## config.mk

```make
export PLATFORM = ihp-sg13g2
export DESIGN_NAME = fp_mul_pipe_flat
export DESIGN_NICKNAME = d
export VERILOG_FILES = /design/src/rtl/fp_mul_pipe_if.sv /design/src/rtl/fp_mul_pipe.sv /design/src/flat_wrapper.sv
export SDC_FILE = /design/constraint.sdc
export NUM_CORES = 2
export LEC_CHECK = 0
export BUFFER_PORTS_ARGS = -buffer_cell sg13g2_buf_1
export CELL_PAD_IN_SITES_DETAIL_PLACEMENT = 1
export CELL_PAD_IN_SITES_GLOBAL_PLACEMENT = 1
export CORE_ASPECT_RATIO = 0.6
export CORE_MARGIN = 35
export CORE_UTILIZATION = 46
export CTS_CLUSTER_DIAMETER = 40
export DETAILED_ROUTE_END_ITERATION = 6
export GPL_TIMING_DRIVEN = 1
export PLACE_DENSITY = 0.85
export SETUP_SLACK_MARGIN = 0.3
export SYNTH_ARGS = -nofsm -noshare
export SYNTH_HDL_FRONTEND = slang
export SYNTH_SLANG_ARGS = --single-unit
```

## constraint.sdc

```tcl
create_clock -name clk -period 5.6 [get_ports clk]
set_input_delay 0.28 -clock clk [delete_from_list [all_inputs] [get_ports clk]]
set_output_delay 0.28 -clock clk [all_outputs]
set_load 0.05 [all_outputs]
```

## src/rtl/fp_mul_pipe_if.sv

```systemverilog
// Operand/result handshake bundle for the pipelined floating-point multiplier.
// master drives operands and out_ready; slave (the multiplier) drives results and in_ready.
interface fp_mul_pipe_if #(
  parameter int unsigned EXP_W = 8,
  parameter int unsigned MAN_W = 23
);
  localparam int unsigned W = 1 + EXP_W + MAN_W;

  logic         in_valid;
  logic         in_ready;
  logic [W-1:0] a;
  logic [W-1:0] b;
  logic         rnd_mode;
  logic         out_valid;
  logic         out_ready;
  logic [W-1:0] p;
  logic         ovf;
  logic         unf;
  logic         inv;
  logic         ex;

  modport master (
    output in_valid, a, b, rnd_mode, out_ready,
    input  in_ready, out_valid, p, ovf, unf, inv, ex
  );

  modport slave (
    input  in_valid, a, b, rnd_mode, out_ready,
    output in_ready, out_valid, p, ovf, unf, inv, ex
  );
endinterface

```

## src/rtl/fp_mul_pipe.sv

```systemverilog
// Three-stage IEEE-754 multiplier (unpack, normalise/round, pack) with a
// single global advance enable so a stalled output freezes the whole pipe.
module fp_mul_pipe #(
  parameter int unsigned EXP_W = 8,
  parameter int unsigned MAN_W = 23
) (
  input  logic          clk,
  input  logic          rst_n,
  fp_mul_pipe_if.slave  bus
);
  localparam int unsigned W       = 1 + EXP_W + MAN_W;
  localparam int unsigned SIG_W   = MAN_W + 1;
  localparam int unsigned PROD_W  = 2 * MAN_W + 2;
  localparam int unsigned XW      = EXP_W + 2;
  localparam int unsigned BIAS    = 2 ** (EXP_W - 1) - 1;
  localparam int unsigned EXP_MAX = 2 ** EXP_W - 1;

  typedef struct packed {
    logic              sign;
    logic              inv;
    logic              inf;
    logic              zero;
    logic              rnd;
    logic [XW-1:0]     exp;
    logic [PROD_W-1:0] prod;
  } s1_t;

  typedef struct packed {
    logic             sign;
    logic             inv;
    logic             inf;
    logic             zero;
    logic [XW-1:0]    exp;
    logic [MAN_W-1:0] frac;
  } s2_t;

  logic         adv_c;
  logic         v1_q, v2_q, v3_q;
  s1_t          s1_d, s1_q;
  s2_t          s2_d, s2_q;
  logic [W-1:0] p_d, p_q;
  logic         ovf_d, unf_d, inv_d;
  logic         ovf_q, unf_q, inv_q, ex_q;

  assign adv_c         = bus.out_ready | ~v3_q;
  assign bus.in_ready  = adv_c;
  assign bus.out_valid = v3_q;
  assign bus.p         = p_q;
  assign bus.ovf       = ovf_q;
  assign bus.unf       = unf_q;
  assign bus.inv       = inv_q;
  assign bus.ex        = ex_q;

  // Stage 1: classify operands, biased exponent sum, full significand product.
  logic [EXP_W-1:0] ea, eb;
  logic [MAN_W-1:0] fa, fb;
  logic             a_zero, a_inf, a_nan, b_zero, b_inf, b_nan;

  always_comb begin
    ea     = bus.a[W-2 -: EXP_W];
    eb     = bus.b[W-2 -: EXP_W];
    fa     = bus.a[MAN_W-1:0];
    fb     = bus.b[MAN_W-1:0];
    a_zero = (ea == '0);
    b_zero = (eb == '0);
    a_inf  = (&ea) && (fa == '0);
    b_inf  = (&eb) && (fb == '0);
    a_nan  = (&ea) && (fa != '0);
    b_nan  = (&eb) && (fb != '0);

    s1_d      = '0;
    s1_d.sign = bus.a[W-1] ^ bus.b[W-1];
    s1_d.inv  = a_nan | b_nan | (a_inf & b_zero) | (b_inf & a_zero);
    s1_d.inf  = a_inf | b_inf;
    s1_d.zero = a_zero | b_zero;
    s1_d.rnd  = bus.rnd_mode;
    s1_d.exp  = XW'(ea) + XW'(eb) - XW'(BIAS);
    s1_d.prod = PROD_W'({1'b1, fa}) * PROD_W'({1'b1, fb});
  end

  // Stage 2: left-justify the product, then round on guard/sticky.
  logic [PROD_W-1:0] norm;
  logic [SIG_W-1:0]  sig;
  logic              guard, sticky, inc;
  logic [SIG_W:0]    sig_r;

  always_comb begin
    norm   = s1_q.prod[PROD_W-1] ? s1_q.prod : (s1_q.prod << 1);
    sig    = norm[PROD_W-1 -: SIG_W];
    guard  = norm[MAN_W];
    sticky = |norm[MAN_W-1:0];
    inc    = ~s1_q.rnd & guard & (sticky | sig[0]);
    sig_r  = {1'b0, sig} + (SIG_W + 1)'(inc);

    s2_d      = '0;
    s2_d.sign = s1_q.sign;
    s2_d.inv  = s1_q.inv;
    s2_d.inf  = s1_q.inf;
    s2_d.zero = s1_q.zero;
    s2_d.exp  = s1_q.exp + XW'(s1_q.prod[PROD_W-1]) + XW'(sig_r[SIG_W]);
    // A rounding carry-out leaves 1.000..0, so the stored fraction is zero.
    s2_d.frac = sig_r[SIG_W] ? '0 : sig_r[MAN_W-1:0];
  end

  // Stage 3: special cases in priority order, then range check and pack.
  logic exp_hi, exp_lo;

  always_comb begin
    p_d    = '0;
    ovf_d  = 1'b0;
    unf_d  = 1'b0;
    inv_d  = 1'b0;
    exp_hi = ~s2_q.exp[XW-1] && (s2_q.exp >= XW'(EXP_MAX));
    exp_lo = s2_q.exp[XW-1] || (s2_q.exp == '0);

    if (s2_q.inv) begin
      p_d   = {1'b0, {EXP_W{1'b1}}, 1'b1, (MAN_W - 1)'(0)};
      inv_d = 1'b1;
    end else if (s2_q.inf) begin
      p_d = {s2_q.sign, {EXP_W{1'b1}}, MAN_W'(0)};
    end else if (s2_q.zero) begin
      p_d = {s2_q.sign, (W - 1)'(0)};
    end else if (exp_hi) begin
      p_d   = {s2_q.sign, {EXP_W{1'b1}}, MAN_W'(0)};
      ovf_d = 1'b1;
    end else if (exp_lo) begin
      p_d   = {s2_q.sign, (W - 1)'(0)};
      unf_d = 1'b1;
    end else begin
      p_d = {s2_q.sign, s2_q.exp[EXP_W-1:0], s2_q.frac};
    end
  end

  // Pipeline registers: everything moves together on adv, holds otherwise.
  always_ff @(posedge clk or negedge rst_n) begin
    if (!rst_n) begin
      v1_q  <= 1'b0;
      v2_q  <= 1'b0;
      v3_q  <= 1'b0;
      s1_q  <= '0;
      s2_q  <= '0;
      p_q   <= '0;
      ovf_q <= 1'b0;
      unf_q <= 1'b0;
      inv_q <= 1'b0;
      ex_q  <= 1'b0;
    end else if (adv_c) begin
      v1_q  <= bus.in_valid;
      v2_q  <= v1_q;
      v3_q  <= v2_q;
      s1_q  <= s1_d;
      s2_q  <= s2_d;
      p_q   <= p_d;
      ovf_q <= ovf_d;
      unf_q <= unf_d;
      inv_q <= inv_d;
      ex_q  <= ovf_d | unf_d | inv_d;
    end
  end
endmodule
```

## src/flat_wrapper.sv

```systemverilog
// flat-port wrapper written by rule: the top's interface ports become plain ports
module fp_mul_pipe_flat 
#(
  parameter int unsigned EXP_W = 8,
  parameter int unsigned MAN_W = 23
)
  (clk, rst_n, bus_in_valid, bus_a, bus_b, bus_rnd_mode, bus_out_ready, bus_in_ready, bus_out_valid, bus_p, bus_ovf, bus_unf, bus_inv, bus_ex);
  fp_mul_pipe_if #(.EXP_W(EXP_W), .MAN_W(MAN_W)) bus_i ();
  input  logic clk;
  input  logic rst_n;
  input wire logic [$bits(bus_i.in_valid)-1:0] bus_in_valid;
  input wire logic [$bits(bus_i.a)-1:0] bus_a;
  input wire logic [$bits(bus_i.b)-1:0] bus_b;
  input wire logic [$bits(bus_i.rnd_mode)-1:0] bus_rnd_mode;
  input wire logic [$bits(bus_i.out_ready)-1:0] bus_out_ready;
  output wire logic [$bits(bus_i.in_ready)-1:0] bus_in_ready;
  output wire logic [$bits(bus_i.out_valid)-1:0] bus_out_valid;
  output wire logic [$bits(bus_i.p)-1:0] bus_p;
  output wire logic [$bits(bus_i.ovf)-1:0] bus_ovf;
  output wire logic [$bits(bus_i.unf)-1:0] bus_unf;
  output wire logic [$bits(bus_i.inv)-1:0] bus_inv;
  output wire logic [$bits(bus_i.ex)-1:0] bus_ex;
  assign bus_i.in_valid = bus_in_valid;
  assign bus_i.a = bus_a;
  assign bus_i.b = bus_b;
  assign bus_i.rnd_mode = bus_rnd_mode;
  assign bus_i.out_ready = bus_out_ready;
  assign bus_in_ready = bus_i.in_ready;
  assign bus_out_valid = bus_i.out_valid;
  assign bus_p = bus_i.p;
  assign bus_ovf = bus_i.ovf;
  assign bus_unf = bus_i.unf;
  assign bus_inv = bus_i.inv;
  assign bus_ex = bus_i.ex;
  fp_mul_pipe #(.EXP_W(EXP_W), .MAN_W(MAN_W)) u_core (.clk(clk), .rst_n(rst_n), .bus(bus_i));
endmodule
```

## ihp-sg13g2_excerpts/config.mk

```make
# Excerpt of ihp-sg13g2/config.mk
# A value set with ?= is a default, which the design's own settings replace.
export DONT_USE_CELLS += \
sg13g2_lgcp_1 \
sg13g2_sighold \
sg13g2_slgcp_1 \
sg13g2_dfrbp_2
export CORE_MARGIN ?= 17.5
export PLACE_DENSITY ?= 0.65
export MIN_ROUTING_LAYER    ?= Metal2
export MAX_ROUTING_LAYER    ?= Metal5
```

## ihp-sg13g2_excerpts/tech.lef

```lef
# Excerpt of ihp-sg13g2/lef/sg13g2_tech.lef
LAYER Metal1
  TYPE ROUTING ;
  DIRECTION HORIZONTAL ;
  PITCH 0.42 ;
  WIDTH 0.16 ;
END Metal1
LAYER Metal2
  TYPE ROUTING ;
  DIRECTION VERTICAL ;
  PITCH 0.48 ;
  WIDTH 0.20 ;
END Metal2
LAYER Metal3
  TYPE ROUTING ;
  DIRECTION HORIZONTAL ;
  PITCH 0.42 ;
  WIDTH 0.20 ;
END Metal3
LAYER Metal4
  TYPE ROUTING ;
  DIRECTION VERTICAL ;
  PITCH 0.48 ;
  WIDTH 0.20 ;
END Metal4
LAYER Metal5
  TYPE ROUTING ;
  DIRECTION HORIZONTAL ;
  PITCH 0.42 ;
  WIDTH 0.20 ;
END Metal5
# Excerpt of ihp-sg13g2/lef/sg13g2_stdcell.lef
SITE CoreSite
  CLASS CORE ;
  SIZE 0.48 BY 3.78 ;
END CoreSite
```

## ihp-sg13g2_excerpts/setRC.tcl

```tcl
# Excerpt of ihp-sg13g2/setRC.tcl
# Resistance in kohm and capacitance in pF, per um of wire. Final timing uses extracted values instead.
set_layer_rc -layer Metal2 -resistance 2.53519E-03 -capacitance 1.69121E-04
set_layer_rc -layer Metal3 -resistance 1.54329E-03 -capacitance 1.82832E-04
set_layer_rc -layer Metal4 -resistance 6.31424E-04 -capacitance 1.66454E-04
set_layer_rc -layer Metal5 -resistance 6.84051E-04 -capacitance 8.57431E-05
set_wire_rc -signal -resistance 2.07259E-03 -capacitance 1.73072E-04
set_wire_rc -clock -resistance 2.48603E-03 -capacitance 1.44812E-04
```

## ihp-sg13g2_excerpts/cells.lib

```liberty
/* Parts of the Liberty data used for synthesis and timing (excerpt, values as in the source). It
   holds, for a selection of cell families, the type with the most total area after synthesis. It
   also covers part of the worst setup path after layout. Delay tables are given for some arcs of
   that path. Where several tables fit an arc's edges, the slowest sets its delay; tables that set
   no delay on this path are left out. Everything else is left out. */
/* ihp-sg13g2/lib/sg13g2_stdcell_typ_1p20V_25C.lib */
library (sg13g2_stdcell_typ_1p20V_25C) {
  delay_model : table_lookup;
  capacitive_load_unit (1,pf);
  leakage_power_unit : "1pW";
  time_unit : "1ns";
  voltage_unit : "1V";
  nom_temperature : 25;
  nom_voltage : 1.2;
  operating_conditions (sg13g2_stdcell_typ_1p20V_25C) {
    process : 1;
    temperature : 25;
    voltage : 1.2;
  }
  lu_table_template (TIMING_DELAY_7x7ds1) {
    variable_1 : input_net_transition;
    variable_2 : total_output_net_capacitance;
  }
  cell (sg13g2_dfrbpq_1) {
    area : 48.9888;
    cell_leakage_power : 510.516;
    pin (Q) {
      direction : "output";
      function : "IQ";
    }
    pin (CLK) {
      direction : "input";
      capacitance : 0.00276968;
      rise_capacitance : 0.00296935;
      fall_capacitance : 0.00253673;
    }
    pin (D) {
      direction : "input";
      capacitance : 0.00141962;
      rise_capacitance : 0.00140953;
      fall_capacitance : 0.00142972;
    }
    pin (RESET_B) {
      direction : "input";
      capacitance : 0.00508666;
      rise_capacitance : 0.00509659;
      fall_capacitance : 0.00507838;
    }
    ff (IQ,IQN) {
      clear : "RESET_B'";
      clocked_on : "CLK";
      next_state : "D";
    }
  }
  cell (sg13g2_nand2_1) {
    area : 7.2576;
    cell_leakage_power : 81.2456;
    pin (Y) {
      direction : "output";
      function : "!(A*B)";
    }
    pin (A) {
      direction : "input";
      capacitance : 0.00288593;
      rise_capacitance : 0.00292764;
      fall_capacitance : 0.00284422;
    }
    pin (B) {
      direction : "input";
      capacitance : 0.00297812;
      rise_capacitance : 0.00309603;
      fall_capacitance : 0.0028602;
    }
  }
  cell (sg13g2_nand3_1) {
    area : 9.072;
    pin (Y) {
      direction : "output";
      function : "!(A*B*C)";
      timing () {
        related_pin : "B";
        timing_sense : negative_unate;
        timing_type : combinational;
        cell_fall (TIMING_DELAY_7x7ds1) {
          index_1 ("0.0186, 0.0966, 0.174, 0.3294, 0.6408, 1.263, 2.5074");
          index_2 ("0.001, 0.0234, 0.039, 0.0648, 0.108, 0.18, 0.3");
          values ( \
            "0.0533148, 0.188643, 0.281644, 0.435409, 0.692412, 1.12095, 1.83511", \
            "0.0793009, 0.223065, 0.316535, 0.470481, 0.727995, 1.15692, 1.87092", \
            "0.0964369, 0.254611, 0.349713, 0.504202, 0.761771, 1.19054, 1.9057", \
            "0.119542, 0.308527, 0.411013, 0.569884, 0.82877, 1.25777, 1.97299", \
            "0.151558, 0.395689, 0.514605, 0.689952, 0.960926, 1.39386, 2.10871", \
            "0.19783, 0.52577, 0.675432, 0.886294, 1.19177, 1.65365, 2.38264", \
            "0.268195, 0.709684, 0.911292, 1.18024, 1.55747, 2.09096, 2.88425" \
          );
        }
      }
    }
    pin (A) {
      direction : "input";
      capacitance : 0.00287977;
      rise_capacitance : 0.00291574;
      fall_capacitance : 0.0028438;
    }
    pin (B) {
      direction : "input";
      capacitance : 0.00300949;
      rise_capacitance : 0.00311491;
      fall_capacitance : 0.00290407;
    }
    pin (C) {
      direction : "input";
      capacitance : 0.00297917;
      rise_capacitance : 0.00310025;
      fall_capacitance : 0.00285809;
    }
  }
  cell (sg13g2_nor2_1) {
    area : 7.2576;
    pin (Y) {
      direction : "output";
      function : "!(A+B)";
      timing () {
        related_pin : "A";
        timing_sense : negative_unate;
        timing_type : combinational;
        cell_fall (TIMING_DELAY_7x7ds1) {
          index_1 ("0.0186, 0.0966, 0.174, 0.3294, 0.6408, 1.263, 2.5074");
          index_2 ("0.001, 0.0234, 0.039, 0.0648, 0.108, 0.18, 0.3");
          values ( \
            "0.025147, 0.0766595, 0.111257, 0.168277, 0.263659, 0.422567, 0.687349", \
            "0.0514367, 0.123247, 0.160424, 0.218452, 0.313842, 0.472716, 0.7375", \
            "0.0665129, 0.158645, 0.202051, 0.265063, 0.362905, 0.521918, 0.786488", \
            "0.0866908, 0.21205, 0.267323, 0.343777, 0.45335, 0.618683, 0.883989", \
            "0.113926, 0.290583, 0.365769, 0.466, 0.602317, 0.793894, 1.07699", \
            "0.148626, 0.400171, 0.507214, 0.64446, 0.829718, 1.07396, 1.41199", \
            "0.191444, 0.541828, 0.697173, 0.897456, 1.15292, 1.49153, 1.93182" \
          );
        }
      }
    }
    pin (A) {
      direction : "input";
      capacitance : 0.00304068;
      rise_capacitance : 0.00301218;
      fall_capacitance : 0.00306918;
    }
    pin (B) {
      direction : "input";
      capacitance : 0.00291906;
      rise_capacitance : 0.00299277;
      fall_capacitance : 0.00284534;
    }
  }
  cell (sg13g2_xnor2_1) {
    area : 14.5152;
    cell_leakage_power : 194.767;
    pin (Y) {
      direction : "output";
      function : "!(A^B)";
      timing () {
        related_pin : "B";
        timing_sense : positive_unate;
        timing_type : combinational;
        when : "A";
        cell_fall (TIMING_DELAY_7x7ds1) {
          index_1 ("0.0186, 0.0966, 0.174, 0.3294, 0.6408, 1.263, 2.5074");
          index_2 ("0.001, 0.0234, 0.039, 0.0648, 0.108, 0.18, 0.3");
          values ( \
            "0.0719399, 0.16319, 0.226812, 0.332832, 0.510714, 0.807499, 1.30246", \
            "0.103958, 0.197621, 0.261463, 0.36738, 0.544958, 0.841922, 1.3369", \
            "0.124748, 0.219568, 0.283388, 0.389361, 0.566959, 0.863857, 1.35867", \
            "0.154555, 0.252014, 0.315671, 0.421833, 0.598694, 0.895938, 1.39053", \
            "0.19492, 0.296388, 0.360298, 0.466335, 0.643191, 0.939194, 1.43381", \
            "0.244924, 0.354675, 0.419307, 0.524735, 0.701758, 0.997893, 1.49123", \
            "0.304219, 0.432399, 0.497355, 0.60497, 0.782212, 1.07803, 1.5721" \
          );
        }
      }
    }
    pin (A) {
      direction : "input";
      capacitance : 0.00562179;
      rise_capacitance : 0.00565498;
      fall_capacitance : 0.0055886;
    }
    pin (B) {
      direction : "input";
      capacitance : 0.00508831;
      rise_capacitance : 0.00510961;
      fall_capacitance : 0.00506701;
    }
  }
}
```

The excerpt's cells in the synthesized netlist.
Instances and area: xnor2_1 (number 765, area 11104.1 um^2); dfrbpq_1 (number 139, area 6809.4 um^2); nand2_1 (number 932, area 6764.1 um^2); nor2_1 (number 430, area 3120.8 um^2); nand3_1 (number 134, area 1215.6 um^2); types not in the excerpt (34) (number 3502, area 36499.4 um^2); total (number 5902, area 65513.5 um^2).

Worst setup path after layout, arc by arc. Extracted parasitics: loads include the wires, and delays are computed at the effective capacitance, not at the whole load.

Path type: input to register. Input arrival: 0.2800 ns.

Arc by arc: buf_1 (arc A to X, edge in and out rise to rise, input wire delay 0.0001 ns, input slew 0.0002 ns, fanout 5, load 0.0315 pF, arc delay 0.1293 ns); buf_1 (arc A to X, edge in and out rise to rise, input wire delay 0.0010 ns, input slew 0.1338 ns, fanout 6, load 0.0337 pF, arc delay 0.1881 ns); buf_1 (arc A to X, edge in and out rise to rise, input wire delay 0.0008 ns, input slew 0.1434 ns, fanout 6, load 0.0388 pF, arc delay 0.2046 ns); buf_1 (arc A to X, edge in and out rise to rise, input wire delay 0.0011 ns, input slew 0.1636 ns, fanout 5, load 0.0337 pF, arc delay 0.1962 ns); nand2_1 (arc B to Y, edge in and out rise to fall, input wire delay 0.0004 ns, input slew 0.1435 ns, fanout 1, load 0.0087 pF, arc delay 0.1080 ns); xnor2_1 (arc B to Y, edge in and out fall to fall, input wire delay 0.0001 ns, input slew 0.0723 ns, fanout 1, load 0.0074 pF, arc delay 0.1205 ns); xnor2_1 (arc B to Y, edge in and out fall to rise, input wire delay 0.0001 ns, input slew 0.0649 ns, fanout 3, load 0.0210 pF, arc delay 0.1870 ns); a21oi_1 (arc A1 to Y, edge in and out rise to fall, input wire delay 0.0003 ns, input slew 0.2003 ns, fanout 3, load 0.0115 pF, arc delay 0.1528 ns); o21ai_1 (arc A2 to Y, edge in and out fall to rise, input wire delay 0.0001 ns, input slew 0.1108 ns, fanout 3, load 0.0120 pF, arc delay 0.1736 ns); nand3_1 (arc B to Y, edge in and out rise to fall, input wire delay 0.0001 ns, input slew 0.1559 ns, fanout 5, load 0.0223 pF, arc delay 0.2392 ns); and4_1 (arc B to X, edge in and out fall to fall, input wire delay 0.0004 ns, input slew 0.2120 ns, fanout 1, load 0.0041 pF, arc delay 0.1487 ns); or4_1 (arc B to X, edge in and out fall to fall, input wire delay 0.0000 ns, input slew 0.0310 ns, fanout 3, load 0.0320 pF, arc delay 0.2948 ns); (+9 left out); nor2_1 (arc A to Y, edge in and out rise to fall, input wire delay 0.0002 ns, input slew 0.2177 ns, fanout 1, load 0.0048 pF, arc delay 0.0896 ns); nor2b_1 (arc A to Y, edge in and out fall to rise, input wire delay 0.0000 ns, input slew 0.0596 ns, fanout 1, load 0.0055 pF, arc delay 0.0755 ns); and4_2 (arc C to X, edge in and out rise to rise, input wire delay 0.0001 ns, input slew 0.0688 ns, fanout 2, load 0.0170 pF, arc delay 0.2171 ns); o21ai_1 (arc A1 to Y, edge in and out rise to fall, input wire delay 0.0005 ns, input slew 0.0671 ns, fanout 2, load 0.0081 pF, arc delay 0.0947 ns); a221oi_1 (arc B2 to Y, edge in and out fall to rise, input wire delay 0.0001 ns, input slew 0.0680 ns, fanout 1, load 0.0065 pF, arc delay 0.1753 ns); buf_2 (arc A to X, edge in and out rise to rise, input wire delay 0.0001 ns, input slew 0.1484 ns, fanout 3, load 0.0235 pF, arc delay 0.1448 ns); nor3_2 (arc C to Y, edge in and out rise to fall, input wire delay 0.0007 ns, input slew 0.0609 ns, fanout 2, load 0.0115 pF, arc delay 0.0488 ns); o21ai_1 (arc A1 to Y, edge in and out fall to rise, input wire delay 0.0002 ns, input slew 0.0497 ns, fanout 2, load 0.0099 pF, arc delay 0.1413 ns); a21o_2 (arc A1 to X, edge in and out rise to rise, input wire delay 0.0001 ns, input slew 0.1386 ns, fanout 3, load 0.0220 pF, arc delay 0.1748 ns); a21oi_2 (arc A2 to Y, edge in and out rise to fall, input wire delay 0.0002 ns, input slew 0.0619 ns, fanout 1, load 0.0078 pF, arc delay 0.0715 ns); xnor2_1 (arc A to Y, edge in and out fall to fall, input wire delay 0.0001 ns, input slew 0.0576 ns, fanout 1, load 0.0051 pF, arc delay 0.1065 ns); o21ai_1 (arc A2 to Y, edge in and out fall to rise, input wire delay 0.0000 ns, input slew 0.0525 ns, fanout 1, load 0.0017 pF, arc delay 0.0761 ns).

Arrival time: 5.3181 ns. Required time: 5.7594 ns. Slack: 0.4413 ns.

==> out/results.tsv <==
stage	metric	value	unit
placed_design	hpwl	153000	um
logic_synthesis	synth_area_per_cell	11.1	um^2
flow_run	maxCapViolations	0	
sta	clock_skew	0.0170	ns
clock_tree	clkSlewWorstSetupHoldPaths	0.02	ns
worst_setup_path	cpMaxStageDelayCell	or4_1	
die	fp.dieH	362	um
logic_synthesis	synth.top_cell.area_share	16.9	%
sta	slew_headroom	67.0	%
logic_synthesis	ys_seq_area_share	10.4	%
finish	nNetsFinal	6135	
sta	drv_fanout	1	
clock_tree	clkLatencyLatePin	0.29	ns
hold_path	min_path_type	input port to register	
status	outcome	finished with violations	
clock_tree	root_buffer	buf_16	
global_routing	grt_first_pass_wirelength	276000	um
worst_setup_path	crit_type	input port to register	
placed_design	io_buffers	106	
clock_tree	ctsLongestPathBuffers	3	
die	start_util	46.9	%
global_routing	grtUsageTotal	11.1	%
worst_setup_path	crit_path_start_kind	input port	
global_routing	grt_pass1_vias	40129	
finish	diodes	0	
sta	grt_setup_unrepaired	false	
global_routing	overflow	0	
finish	drive_above_1_share	3.41	%
finish	fill_cells	11072	
drt	ant_nets	0	
drt	wl_metal2	82700	um
sta	timing.hold.ws	0.185	ns
logic_synthesis	yosysUniqueCellTypes	39	
worst_setup_path	critical_path.max_fanout	6	
drt	num_vias	40105	
placed_design	place_congestion	0.523	
logic_synthesis	synthTopCellsByCount	nand2_1, xnor2_1, o21ai_1	
sta	fin_crit	5.16	ns
drt	drt_iter0_drc	2425	
drt	route.metal3.wl	95700	um
worst_setup_path	cpMostUsedCell	xnor2_1	
clock_tree	cts_tree	built	
clock_tree	cts.htree.levels	5	
logic_synthesis	syn_nets	5971	
die	ios	107	
logic_synthesis	synth_most_common_cell	nand2_1	
worst_setup_path	end_kind	register	
drt	avgRoutedWirePerCell	30.6	um
sta	worstMarginPinSlew	0.827	ns
worst_setup_path	worstPathRequired	5.76	ns
die	die_x	557	um
logic_synthesis	synth_area_leaders	xnor2_1, dfrbpq_1, nand2_1	
logic_synthesis	postSynthCellCount	5902	
logic_synthesis	synth.cell_area	65500	um^2
clock_tree	cts_buffers	49	
logic_synthesis	ys.flop_type	dfrbpq_1	
drt	dr_wl_metal4	6120	um
logic_synthesis	synth_warnings	1	
drt	drc_errors	0	
finish	area_growth	2.20	%
sta	period_share	92.1	%
status	violations	fanout limit	
drt	wl	186000	um
global_routing	grt_max_degree	17	
die	rows	76	
drt	first_pass_iters	5	
sta	slew_viol_final	0	
sta	setup_viol	0	
die	tap_cells	0	
die	core_area	140000	um^2
sta	setup_tns	0	ns
global_routing	antenna_found_initial	0	
worst_setup_path	crit_arrival	5.32	ns
sta	max_freq	0.194	GHz
clock_tree	cts.sinks	139	
logic_synthesis	synth_top_area_cell	xnor2_1	
sta	final_hold_viol_count	0	
drt	routed_via_density	6.60	
die	dieArea	202000	um^2
logic_synthesis	synth-seq-cells	139	
finish	utilization	47.9	%
worst_setup_path	critPathMaxStageDelay	0.29	ns
## per-layer routing
| metal | part of all wire [%] | GRT usage, % |
|---|---|---|
| Metal2 | 44 | 22.6 |
| Metal3 | 51 | 21.5 |
| Metal4 | 3.3 | 0.154 |
| Metal5 | 0.73 | 0.192 |
## critical path, delay by kind of cell
| kind | cells | cell delay (ns) |
|---|---|---|
| XOR/XNOR | 8 | 1.30 |
| AND/OR/NAND/NOR | 10 | 1.59 |
| AO/OA/AOI/OAI | 9 | 1.16 |
| buffers and inverters | 6 | 0.98 |
## final cells by class
| cell class | instances | area, um^2 | share of cell area (%) |
|---|---|---|---|
| multi-input combinational | 4975 | 51200 | 76.4 |
| sequential | 139 | 6810 | 10.2 |
| timing repair buffer | 739 | 5830 | 8.71 |
| clock buffer | 49 | 2220 | 3.32 |
| inverter | 162 | 884 | 1.32 |
| clock inverter | 11 | 59.9 | 0.0894 |
## placed cells by master, fill, tap and decap left out, types with 2 or more instances in the layout
| cell type | synthesis | layout |
|---|---|---|
| nand2_1 | 932 | 931 |
| xnor2_1 | 765 | 765 |
| o21ai_1 | 631 | 631 |
| buf_1 | 387 | 624 |
| nor2_1 | 430 | 428 |
| a21oi_1 | 377 | 367 |
| xor2_1 | 295 | 295 |
| and2_1 | 187 | 187 |
| or2_1 | 173 | 173 |
| inv_1 | 161 | 172 |
| a22oi_1 | 167 | 167 |
| dfrbpq_1 | 139 | 139 |
| nand2b_1 | 138 | 138 |
| a21o_1 | 136 | 136 |
| nand3_1 | 134 | 134 |
| nor2b_1 | 108 | 108 |
| nand4_1 | 106 | 106 |
| buf_2 | 108 | 96 |
| a221oi_1 | 79 | 79 |
| nor3_1 | 75 | 74 |
| mux2_1 | 62 | 62 |
| buf_16 | 16 | 49 |
| nor4_1 | 38 | 38 |
| and3_1 | 37 | 37 |
| nand3b_1 | 29 | 29 |
| or3_1 | 21 | 21 |
| buf_8 | 62 | 17 |
| and4_1 | 15 | 15 |
| a21oi_2 | 5 | 15 |
| nand2_2 | 14 | 15 |
| or4_1 | 12 | 12 |
| nor4_2 | 3 | 3 |
| nor3_2 | 1 | 2 |
| nor2_2 | 0 | 2 |
| mux2_2 | 2 | 2 |
| buf_4 | 53 | 2 |
## state kept, by name (all words and copies together) (netlist names)
name	count
u_core.s1_q	63
u_core.s2_q	37
u_core.bus.p	32
u_core.bus.ex	1
u_core.bus.inv	1
u_core.bus.out_valid	1
u_core.bus.ovf	1
u_core.bus.unf	1
u_core.v1_q	1
u_core.v2_q	1
## repair_timing
action	in CTS	in global routing
setup endpoints to repair	2	17
cloned	0	0
setup buffers	3	121
pin swaps	2	72
gates resized for setup	0	41
hold buffers	0	0
## stage by stage
stage	area [um^2]	worst slack, ns	instances
floorplan	65500	1.34	5902
global placement	63400	0.0987	5890
detailed placement	63400	-0.0917	5891
CTS	65700	0.323	5954
global route	67000	0.0646	6075
finish	67000	0.441	6075
## worst paths after layout
path | from | end | slack (ns) | depth (start not counted)
max | bus_b[11] | u_core.s1_q[45] | 0.44 | 33
min in group asynchronous | rst_n | u_core.bus.p[25] | 0.26 | 1
min reg2reg | u_core.s1_q[10] | u_core.s1_q[10] | 0.29 | 2
max reg2reg | u_core.s1_q[47] | u_core.s2_q[21] | 1.69 | 24
max in group asynchronous | rst_n | u_core.s1_q[32] | 3.85 | 7
min | bus_in_valid | u_core.v1_q | 0.18 | 2
## cells by family after synthesis
group | share of synthesized area (%)
DFF | 10.4
AOI/OAI and AO/OA | 21.2
xor gates and xnor gates | 23.5
muxes | 1.78
buffers and inverters | 11.6
and+or+nand+nor | 31.5
Power is not shown: default switching activity piles up to over one toggle a cycle in this logic, so the estimate is an artifact.
